### config.mk
export PLATFORM = ihp-sg13g2
export DESIGN_NAME = alu_op_sequencer
export DESIGN_NICKNAME = d
export VERILOG_FILES = /design/src/rtl/alu_seq_pkg.sv /design/src/rtl/alu_sra_unit.sv /design/src/rtl/alu_op_sequencer.sv
export SDC_FILE = /design/constraint.sdc
export NUM_CORES = 1
export LEC_CHECK = 0
export BUFFER_PORTS_ARGS = -buffer_cell sg13g2_buf_2
export CORE_MARGIN = 22
export CORE_UTILIZATION = 62
export DETAILED_ROUTE_END_ITERATION = 12
export PLACE_DENSITY = 0.85
export SETUP_SLACK_MARGIN = 0.2
export SLEW_MARGIN = 10
export SYNTH_ARGS = -nofsm -noshare
export SYNTH_HDL_FRONTEND = slang
export SYNTH_SLANG_ARGS = --single-unit
### constraint.sdc
create_clock -name clk -period 6 [get_ports clk]
set_input_delay 1.2 -clock clk [delete_from_list [all_inputs] [get_ports clk]]
set_output_delay 1.2 -clock clk [all_outputs]
set_load 0.01 [all_outputs]
### src/rtl/alu_seq_pkg.sv
// Shared encodings for the ALU op sequencer: op codes and controller states.
package alu_seq_pkg;

  localparam logic [1:0] OP_ADD  = 2'b00;
  localparam logic [1:0] OP_ANDI = 2'b01;
  localparam logic [1:0] OP_SRAI = 2'b10;
  localparam logic [1:0] OP_XOR  = 2'b11;

  typedef enum logic [1:0] {
    IDLE  = 2'd0,
    SHIFT = 2'd1,
    DONE  = 2'd2
  } state_t;

endpackage

### src/rtl/alu_sra_unit.sv
// Arithmetic right shift engine: iterative 1 bit/cycle ACC/CNT, or a barrel shifter
// when ALU_SEQ_BARREL_SHIFT_EN is defined (go_shift never asserts in that build).
module alu_sra_unit #(
  parameter int DATA_W  = 32,
  parameter int SHAMT_W = 5
) (
  input  logic               clk,
  input  logic               rst_n,
  input  logic               flush,
  input  logic               start,
  input  logic [DATA_W-1:0]  a,
  input  logic [SHAMT_W-1:0] shamt,
  output logic               go_shift,
  output logic [DATA_W-1:0]  imm_res,
  output logic [DATA_W-1:0]  step_res,
  output logic               last
);

`ifdef ALU_SEQ_BARREL_SHIFT_EN
  logic unused_ok;

  assign go_shift  = 1'b0;
  assign imm_res   = $signed(a) >>> shamt;
  assign step_res  = a;
  assign last      = 1'b1;
  assign unused_ok = ^{clk, rst_n, flush, start};
`else
  logic [DATA_W-1:0]  acc;
  logic [SHAMT_W-1:0] cnt;

  // A zero shift amount completes in the accept cycle with the operand itself.
  assign go_shift = start & (shamt != '0);
  assign imm_res  = a;
  assign step_res = {acc[DATA_W-1], acc[DATA_W-1:1]};
  assign last     = (cnt == SHAMT_W'(1));

  always_ff @(posedge clk) begin
    if (!rst_n) begin
      acc <= '0;
      cnt <= '0;
    end else if (flush) begin
      cnt <= '0;
    end else if (go_shift) begin
      acc <= a;
      cnt <= shamt;
    end else if (cnt != '0) begin
      acc <= step_res;
      cnt <= cnt - SHAMT_W'(1);
    end
  end
`endif

endmodule

### src/rtl/alu_op_sequencer.sv
// Execute-stage controller for ADD/ANDI/SRAI/XOR: one op per handshake, result held until taken.
// Optional ALU_SEQ_BARREL_SHIFT_EN makes SRAI single-cycle; otherwise SRAI takes 1+SHAMT cycles.
module alu_op_sequencer
  import alu_seq_pkg::*;
#(
  parameter int DATA_W  = 32,
  parameter int SHAMT_W = 5
) (
  input  logic               clk,
  input  logic               rst_n,
  input  logic               flush,
  input  logic               req_valid,
  output logic               req_ready,
  input  logic [1:0]         req_op,
  input  logic [DATA_W-1:0]  req_a,
  input  logic [DATA_W-1:0]  req_b,
  input  logic [SHAMT_W-1:0] req_shamt,
  output logic               sel_in1,
  output logic               sel_in2,
  output logic               res_valid,
  input  logic               res_ready,
  output logic [DATA_W-1:0]  res_data,
  output logic               busy
);

  state_t            state;
  logic [1:0]        sel;
  logic              accept;
  logic              go_shift;
  logic              last;
  logic [DATA_W-1:0] imm_res;
  logic [DATA_W-1:0] step_res;
  logic [DATA_W-1:0] alu_res;

  // Flush blocks acceptance so an aborted cycle never loads a new op.
  assign req_ready = rst_n & ~flush &
                     ((state == IDLE) | ((state == DONE) & res_ready));
  assign accept    = req_valid & req_ready;
  assign sel_in1   = sel[1];
  assign sel_in2   = sel[0];
  assign busy      = (state != IDLE);

  alu_sra_unit #(
    .DATA_W (DATA_W),
    .SHAMT_W(SHAMT_W)
  ) u_sra (
    .clk     (clk),
    .rst_n   (rst_n),
    .flush   (flush),
    .start   (accept & (req_op == OP_SRAI)),
    .a       (req_a),
    .shamt   (req_shamt),
    .go_shift(go_shift),
    .imm_res (imm_res),
    .step_res(step_res),
    .last    (last)
  );

  always_comb begin
    alu_res = '0;
    case (req_op)
      OP_ADD:  alu_res = req_a + req_b;
      OP_ANDI: alu_res = req_a & req_b;
      OP_SRAI: alu_res = imm_res;
      OP_XOR:  alu_res = req_a ^ req_b;
      default: alu_res = '0;
    endcase
  end

  always_ff @(posedge clk) begin
    if (!rst_n) begin
      state     <= IDLE;
      sel       <= 2'b00;
      res_valid <= 1'b0;
      res_data  <= '0;
    end else if (flush) begin
      state     <= IDLE;
      sel       <= 2'b00;
      res_valid <= 1'b0;
    end else begin
      case (state)
        IDLE, DONE: begin
          if (accept) begin
            sel <= req_op;
            if (go_shift) begin
              state     <= SHIFT;
              res_valid <= 1'b0;
            end else begin
              state     <= DONE;
              res_valid <= 1'b1;
              res_data  <= alu_res;
            end
          end else if ((state == DONE) && res_ready) begin
            state     <= IDLE;
            sel       <= 2'b00;
            res_valid <= 1'b0;
          end
        end
        SHIFT: begin
          if (last) begin
            state     <= DONE;
            res_valid <= 1'b1;
            res_data  <= step_res;
          end
        end
        default: begin
          state     <= IDLE;
          sel       <= 2'b00;
          res_valid <= 1'b0;
        end
      endcase
    end
  end

endmodule
## Word-level counts from Yosys, hierarchy flattened

Cells that the tools add are included.
Widths: inputs -> output; s select.

| storage, ports and cells | value |
|---|---|
| register bits | 74 |
| bits in latches | 0 |
| RAM bits | 0 |
| bits in read-only memories | 0 |
| input bits | 76 |
| output and inout bits | 37 |
| word-level logic and storage cells | 67 |
| memories | 0 |

| operators by class | value |
|---|---|
| add/subtract/negate cells | 2 |
| multiply operators | 0 |
| div/mod/pow operators | 0 |
| magnitude comparators | 0 |
| equality and inequality tests | 10 |
| shift-type cells | 0 |
| multiplexer cells | 21 |
| bitwise gates (word level) | 12 |
| reductions and logical operators | 15 |

Operators with widths:

| cell | number |
|---|---|
| $mux 32 | 4 |
| $pmux 32 s4 | 1 |
| $pmux 32 s2 | 1 |
| $add 32x32->32 | 1 |
| $and 32x32->32 | 1 |
| $xor 32x32->32 | 1 |
| $mux 31 | 1 |
| $mux 2 | 5 |
| $mux 5 | 2 |
| $reduce_bool 5->1 | 2 |
| $pmux 2 s2 | 2 |
| $reduce_and 2->1 | 4 |
| $and 1x1->1 | 6 |
| $eq 2x2->1 const B | 3 |
| $ne 2x2->1 const B | 3 |
| $reduce_bool 2->1 | 3 |
| $eq 5x1->1 const B | 1 |
| $reduce_and 5->1 | 1 |
| $sub 5x1->5 const B | 1 |
| $eq 2x1->1 const B | 2 |
| $logic_not 2->1 | 2 |
| $mux 1 | 4 |
| $reduce_or 2->1 | 2 |
| $ne 3x3->1 const B | 1 |
| 4 further kinds | 6 |

## Longest topological paths before layout

Gate-level depths: netlist of run 1.

| depth | value |
|---|---|
| depth after elaboration | 10 |
| mapped depth | 17 |
| mapped depth without buffers | 13 |

## Modules after synthesis

From an unflattened synthesis of run 1, not the netlist that was laid out.

| unflattened totals | value |
|---|---|
| cells, all modules | 994 |
| area, all modules | 12210.3 um2 |

By module, submodules not included:

| module | instances | cells each | area an instance (um2) |
|---|---|---|---|
| alu_op_sequencer | 1 | 782 | 8810.1 |
| alu_sra_unit | 1 | 212 | 3400.2 |

## Least setup slack after synthesis of run 1

No wires, ideal clock.

| timing | value |
|---|---|
| path kind | input to register |
| from | input req_b[1] |
| to | register res_data[18] |
| setup time | 123 ps |
| data arrival time | 3122 ps |
| required time | 5877 ps |
| path slack | 2755 ps |
| cell stages on the path | 16 |
| path buffers | 3 |
| cells stage by stage | buf_8 > a21o_1 > a221oi_1 > nor4_2 > or4_1 > buf_4 > a21o_1 > nand3_1 > a21oi_2 > o21ai_1 > buf_4 > a21oi_2 > nor3_2 > mux2_1 > a221oi_1 > o21ai_1 |

| on the way | value |
|---|---|
| longest elaborated chain between the ends | 5 |

Ends and longest elaborated chain:

| item | RTL line | source |
|---|---|---|
| start, declared | alu_op_sequencer.sv:16 | `input logic [DATA_W-1:0] req_b,` |
| $add 32x32->32 | alu_op_sequencer.sv:62 | `OP_ADD: alu_res = req_a + req_b;` |
| $pmux 32 s4 | alu_op_sequencer.sv:61 | `case (req_op)` |
| $mux 32 | alu_op_sequencer.sv:85 | `if (go_shift) begin` |
| $mux 32 | alu_op_sequencer.sv:83 | `if (accept) begin` |
| $pmux 32 s2 | alu_op_sequencer.sv:81 | `case (state)` |
| end signal, assigned | alu_op_sequencer.sv:91 | `res_data <= alu_res;` |
| end signal, assigned | alu_op_sequencer.sv:103 | `res_data <= step_res;` |
| end, declared | alu_op_sequencer.sv:22 | `output logic [DATA_W-1:0] res_data,` |

No other way between the ends. The select of a mux whose other input is x is not followed.
A chain may end at the register's enable or synchronous reset.

## Worst setup path in the final report of run 1

Ends and elaborated chain as after synthesis.

==> summary.md, run 1 <==
| Metric | Value |
|---|---|
| CTS H-tree lvls | 4 |
| Worst Setup EP | res_data[18] |
| Setup TNS | 0 ns |
| Xor and xnor area share after synthesis | 3.99% |
| Die height | 191 um |
| Max-slew violations | 0 |
| Unique masters post-synth | 33 |
| Most common cell in the netlist | o21ai_1 |
| Least-Margin Pin Slew | 0.495 ns |
| Critical path startpoint category | input port |
| TritonCTS clock tree | built |
| Chip Width | 191 um |
| FP Rows | 38 |
| Clock root buffer | buf_8 |
| Tap Cells | 0 |
| # nets final | 1404 |
| Core area | 21100 um2 |
| Starting Density | 63.8% |
| Metal4 wire length | 2740 um |
| Metal3 WL | 13000 um |
| Post-synthesis mux area share | 2.43% |
| Clock sink total | 72 |
| Synth warn | 1 |
| FMAX | 291 MHz |
| Die ar. | 36600 um2 |
| Grt total ovfl | 0 |
| Area contributors post-synth | dfrbpq_1, o21ai_1, nor2_1 |
| PostCTS Resize Cnt | 0 |
| Hold Fails Final Rpt | 0 |
| Post-synthesis sequential area ratio | 26.2% |
| Multi-input logic area | 8740 um2 |
| Via density | 6.46 |
| Part of the cycle the worst path needs | 57.3% |
| Num CTS Buffers | 17 |
| CP endpoint kind | flop |
| Worst Path Required | 6.17 ns |
| DR WL/cell | 24.6 um |
| Hold WC Path Type | flop to flop |
| Reg-to-reg startpoint | res_valid |
| Worst reg2reg path depth | 13 |
| Detailed Route WL | 32800 um |
| Post-CTS setup buffer count | 0 |
| Pre-antenna DRT Iters | 7 |
| Post-Syn Area | 13500 um2 |
| Largest family of logic cells by synthesized area | simple AND/OR/NAND/NOR gates |
| Synth-to-layout area growth | 16.0% |
| Seq cells post-synth | 72 |
| Cts hold-fix bufs | 0 |
| Largest net degree at the start of global routing | 17 |
| P_leak | 413 nW |
| Critical path arrival | 3.61 ns |
| Max-fanout violation count | 1 |
| Worst setup path category | input port to flop |
| CP startpoint | req_b[1] |
| First-pass GRT wire length | 51000 um |
| Clk Latency, worst-skew pair | 0.29 ns |
| Simple-gate area share of the yosys netlist | 33.6% |
| Initial antenna violation count | 0 |
| Internal power | 1.19 mW |
| DR DRC count | 0 |
| Number of global-route vias before repair | 7959 |
| Hpwl dp | 26400 um |
| Slew HR | 80.3% |
| Clock buffer depth | 2 |
| Placed Area | 14800 um2 |
| Filler cells | 1095 |
| Failing checks | max-fanout violations |
| Clock Skew | 0.0106 ns |
| Syn Area/Cell | 11.8 um2 |
| Commonest cells in the netlist | o21ai_1, nor2_1, nand2_1 |
| Worst r2r dst | res_data[23] |
| Cell taking the most area after synthesis | dfrbpq_1 |
| Register area | 3530 um2 |
| Final setup viols | 0 |
| Initial drt markers | 600 |
| Comb pwr share | 18.5% |
| Post-route ant nets | 0 |
| Max_cap viols | 0 |
| Via count | 8620 |
| Seq pwr share | 44.6% |
| Compound-Gate Fraction of Synth Area | 24.8% |
| Design area | 15600 um2 |
| Ratio of cells with drive above 1 in the final layout | 10.8% |
| Reg clk slew, reported paths | 0.03 ns |
| ANT cells | 0 |
| Fin crit period | 3.44 ns |
| Cell Pwr Density | 98.5 nW/um2 |
| Placer Congestion | 0.537 |
| Max VDD drop | 0.00338 V |
| I/O pin cnt | 113 |
| Port Buf Inserts | 112 |
| Post-Synthesis Cells | 1144 |
| Unrepaired setup endpoints after global routing | false |
| Synth top area share | 26.2% |
| Clock power frac | 36.9% |
| Sw frac | 22.6% |
| Status | complete, but fails checks |
| Maximum fanout along the worst path | 8 |
| GRT Total Usage | 11.9% |
| R2r setup slk | 3.71 ns |
| Ys flop type | dfrbpq_1 |
| Metal2 WL | 17000 um |
| Net Sw Power | 0.348 mW |
-- registers in the layout, summed over array words and instances, names as in the netlist --
signal / flops
res_data: 32
u_sra.acc: 31
u_sra.cnt: 5
sel: 2
res_valid: 1
state: 1
-- cell usage in the layout (no fill, tap or decap), types with 7 or more instances in the layout --
master / instances
nand2b_1: 14
nor2b_1: 17
and2_1: 45
nand4_1: 13
nand2_1: 120
buf_16: 16
buf_2: 112
or3_1: 12
a21o_1: 29
a221oi_1: 25
a21oi_1: 98
xnor2_1: 11
dfrbpq_1: 72
nand3_1: 47
or2_1: 18
nor3_1: 50
tiehi: 72
and4_1: 11
mux2_1: 18
buf_1: 105
nor4_1: 21
xor2_1: 26
a22oi_1: 35
inv_1: 54
a21oi_2: 7
nor2_1: 128
o21ai_1: 137
-- worst min-delay path by stage --
stage,startpoint,to,cells after the start
6_report,res_data[30],res_data[30],2
5_1_grt,res_data[30],res_data[30],2
4_1_cts,res_data[30],res_data[30],2
3_5_place_dp,res_data[30],res_data[30],2
3_3_place_gp,res_data[30],res_data[30],2
2_1_floorplan,res_data[30],res_data[30],2
-- metrics by stage --
stage	setup WS (ns)	cells	power (mW)	hold slack (ns)	utilization (%)
after global routing	2.41	1334	1.59	0.312	74.0
after detailed placement	2.30	1309	0.969	0.282	70.2
after CTS	2.60	1334	1.54	0.289	74.0
after global placement	2.37	1309	0.962	0.279	70.2
final	2.56	1334	1.54	0.287	74.0
after floorplan	2.75	1215	0.894	0.292	-
-- logic make-up after synthesis --
logic type                count (synthesis)
other                                     1
DFF                                      72
and+or+nand+nor                         516
muxes                                    18
AOI/OAI and AO/OA                       331
buffers and inverters                   169
xor gates and xnor gates                 37
-- power by group through the flow --
stage / Sequential [mW] / Combinational, mW / Clock [mW]
after floorplan: 0.689 / 0.205 / 0
after global placement: 0.690 / 0.272 / 0
after detailed placement: 0.691 / 0.278 / 0
after CTS: 0.685 / 0.280 / 0.573
after global routing: 0.687 / 0.314 / 0.593
final: 0.685 / 0.285 / 0.567
-- cell type report --
cell class,count,share of cell area [%]
inverters,46,1.60
clock inverters,8,0.279
tie cells,72,3.35
multi-input cells,902,56.0
flip-flops and latches,72,22.6
clock buffers,17,4.80
repair buffers,217,11.4
-- worst max-delay path, stage by stage --
cell	delay [ns]
buf_2	0.08
a21o_1	0.12
a221oi_1	0.29
nor4_2	0.13
or4_1	0.35
a21o_1	0.17
nand3_1	0.08
a21oi_2	0.12
o21ai_1	0.30
a21oi_2	0.22
nor3_2	0.15
mux2_1	0.19
a221oi_1	0.15
o21ai_1	0.08
-- routing by layer --
metal	global-route usage (%)	vias up	part of all wire [%]
Metal2	32.0	3907	52
Metal3	16.5	388	40
Metal4	0.921	2	8.4
Metal5	0	-	0.0061
Metal1	-	4323	-
Note: power is estimated with default switching activity, not from simulation.
==> run 2, diff against run 1 <==
Settings changed: CORE_UTILIZATION 62 to 61, PLACE_DENSITY 0.85 to 0.84.
Clock period 6 ns to 3.2 ns, I/O delays scaled along.
==> run 2 against run 1 <==
  * The run still ends with max-fanout violations unresolved
  * Register-to-register slack worse by 2.8 ns
  * Flip-flop and latch count unchanged
  * Non-clock buffer count up 6
  * Global-route usage up 0.064 points
  * Largest cell class unchanged
  * Sequential power up 88%
  * Clock power up 89%
  * Clock skew up 0.0013 ns
==> summary.md, run 2 (synthesis results as in run 1) <==
| Metric | Value |
|---|---|
| Max VDD drop | 0.00695 V (+110%) |
| Worst Path Required | 3.36 ns (-2.81 ns) |
| Die ar. | 37100 um2 (+1.3%) |
| First-pass GRT wire length | 51800 um (+1.4%) |
| Critical path startpoint category | input port |
| Critical-path cell list | buf_2 > a21o_1 > a221oi_1 > nor4_2 > or4_1 > a21o_1 > nand3_1 > a21oi_2 > o21ai_1 > buf_1 > a21oi_2 > nor3_2 > mux2_1 > a221oi_1 > o21ai_1 |
| Ratio of cells with drive above 1 in the final layout | 10.8% (+0.026 points) |
| Hold WC Path Type | flop to flop |
| Unrepaired setup endpoints after global routing | false |
| Cts hold-fix bufs | 0 (unchanged) |
| DR DRC count | 0 (unchanged) |
| Max-slew violations | 0 (unchanged) |
| Starting Density | 61.6% (-2.2 points) |
| Grt total ovfl | 0 (unchanged) |
| Final setup viols | 0 (unchanged) |
| Max_cap viols | 0 (unchanged) |
| Finished Layout Cells | 1340 (+0.45%) |
| Clock root buffer | buf_8 |
| Die height | 193 um (+0.63%) |
| Post-CTS setup buffer count | 0 (unchanged) |
| Clock Skew | 0.0118 ns (+0.00129 ns) |
| Multi-input logic area | 8740 um2 (unchanged) |
| Largest registers | res_data (32), u_sra.acc (31), u_sra.cnt (5) |
| # nets final | 1410 (+0.43%) |
| Hpwl dp | 27100 um (+2.7%) |
| Setup TNS | 0 ns (unchanged) |
| TritonCTS clock tree | built |
| Initial antenna violation count | 0 (unchanged) |
| Clock sink total | 72 (unchanged) |
| Max incr delay on CP | 0.34 ns (about the same) |
| Placer Congestion | 0.543 (+1.2%) |
| Detailed Route WL | 33600 um (+2.5%) |
| Most Used Layer, Global Route | Metal2 |
| Reg clk slew, reported paths | 0.03 ns (about the same) |
| Part of the cycle the worst path needs | 85.1% |
| Slew HR | 84.8% (+4.5 points) |
| FMAX | 367 MHz |
| Via density | 6.54 (+1.3%) |
| Metal4 Use GR | 0.233% (-0.69 points) |
| DR WL/cell | 25.1 um (+2.0%) |
| GRT Total Usage | 11.9% (+0.064 points) |
| Num CTS Buffers | 17 (unchanged) |
| Placed Area | 14900 um2 (+0.31%) |
| P_leak | 460 nW (+11%) |
| Least-Margin Pin Slew | 0.381 ns (-0.113 ns) |
| Setup ws final | 0.476 ns (-2.08 ns) |
| Synth-to-layout area growth | 16.3% |
| Worst setup path category | input port to flop |
| Tap Cells | 0 (unchanged) |
| Clock buffer depth | 2 (unchanged) |
| PostCTS Resize Cnt | 0 (unchanged) |
| Most flop-heavy register | res_data |
| Via count | 8768 (+1.7%) |
| Max-fanout violation count | 1 (unchanged) |
| Port Buf Inserts | 112 (unchanged) |
| Post-route ant nets | 0 (unchanged) |
| Pre-antenna DRT Iters | 4 (-3) |
| Max reg flops | 32 (unchanged) |
| Most common cell after layout, fill and taps aside | o21ai_1 |
| Largest net degree at the start of global routing | 17 (unchanged) |
| Leading cell types in the layout, fill and taps excluded | o21ai_1, nor2_1, nand2_1, buf_2, buf_1 |
| CTS H-tree lvls | 4 (unchanged) |
| Maximum fanout along the worst path | 8 (unchanged) |
| Critical path arrival | 2.89 ns (-0.72 ns) |
| Placed Cells | 1315 (+0.46%) |
| Cell Pwr Density | 185 nW/um2 (+88%) |
| Fin crit period | 2.72 ns |
| Core area | 21900 um2 (+3.6%) |
| Initial drt markers | 713 (+19%) |
| CP endpoint kind | flop |
| Chip Width | 193 um (+0.63%) |
| Design area | 15700 um2 (+0.29%) |
| I/O pin cnt | 113 (unchanged) |
| Core Util, Final | 71.6% (-2.4 points) |
| Status | complete, but fails checks |
| Post-place setup slack | 0.213 ns (-2.08 ns) |
| FP Rows | 39 (+2.6%) |
| Hold Fails Final Rpt | 0 (unchanged) |
| Filler cells | 1139 (+4.0%) |
| Global Route Metal2 Usage | 33.0% (+0.99 points) |
| Number of global-route vias before repair | 7955 (-0.050%) |
| Failing checks | max-fanout violations |
| Clk Latency, worst-skew pair | 0.30 ns (about the same) |
| Cell family with most CP delay | compound AO/OA/AOI/OAI gates |
| Register area | 3530 um2 (unchanged) |
| Crit path buf inv count | 2 (+1) |
| ANT cells | 0 (unchanged) |
| CP max-delay cell | or4_1 |
| Metal3 usage | 16.6% (+0.020 points) |
-- run 2: changes by cell type in the layout (fill, tap and decap cells not counted) --
cell,previous run,this run
buf_1,105,110
buf_2,112,113
-- run 2: final timing paths --
| check | startpoint | end | slack [ns] | cells after the start |
|---|---|---|---|---|
| hold reg to reg | res_data[16] | res_data[16] | 0.29 | 2 |
| setup / recovery | req_b[1] | res_data[18] | 0.48 | 15 |
| setup reg to reg | res_valid | res_data[23] | 0.94 | 15 |
| hold / removal | res_data[16] | res_data[16] | 0.29 | 2 |
-- run 2: final cells by class --
| type | count | area share, % |
|---|---|---|
| Clock buffer | 17 | 4.79 |
| Clock inverter | 8 | 0.278 |
| Inverter | 46 | 1.60 |
| Multi-Input combinational cell | 902 | 55.8 |
| Sequential cell | 72 | 22.5 |
| Tie cell | 72 | 3.34 |
| Timing Repair Buffer | 223 | 11.6 |
-- run 2: routing by layer --
layer   vias up  routed length [um]
Metal5        -                  19
Metal4        2                2840
Metal3      480               13500
Metal2     3948               17300
Metal1     4338                   -
-- run 2: report_power, final --
group	internal [mW]	switching (mW)
clock network	0.754	0.314
logic	0.208	0.330
registers	1.27	0.0176
total	2.23	0.662
-- run 2: worst min-delay path: cells and delay by family, from the launching register on --
family,cells,cell delay [ns]
AO/OA/AOI/OAI,1,0.05
flip-flops,1,0.17
AND/OR/NAND/NOR,1,0.03
-- run 2: stage by stage --
| stage | hold WS, ns | power, mW |
|---|---|---|
| global route | 0.310 | 3.00 |
| CTS | 0.296 | 2.89 |
| floorplan | 0.292 | 1.68 |
| detailed placement | 0.290 | 1.82 |
| finish | 0.292 | 2.89 |
| global placement | 0.279 | 1.81 |
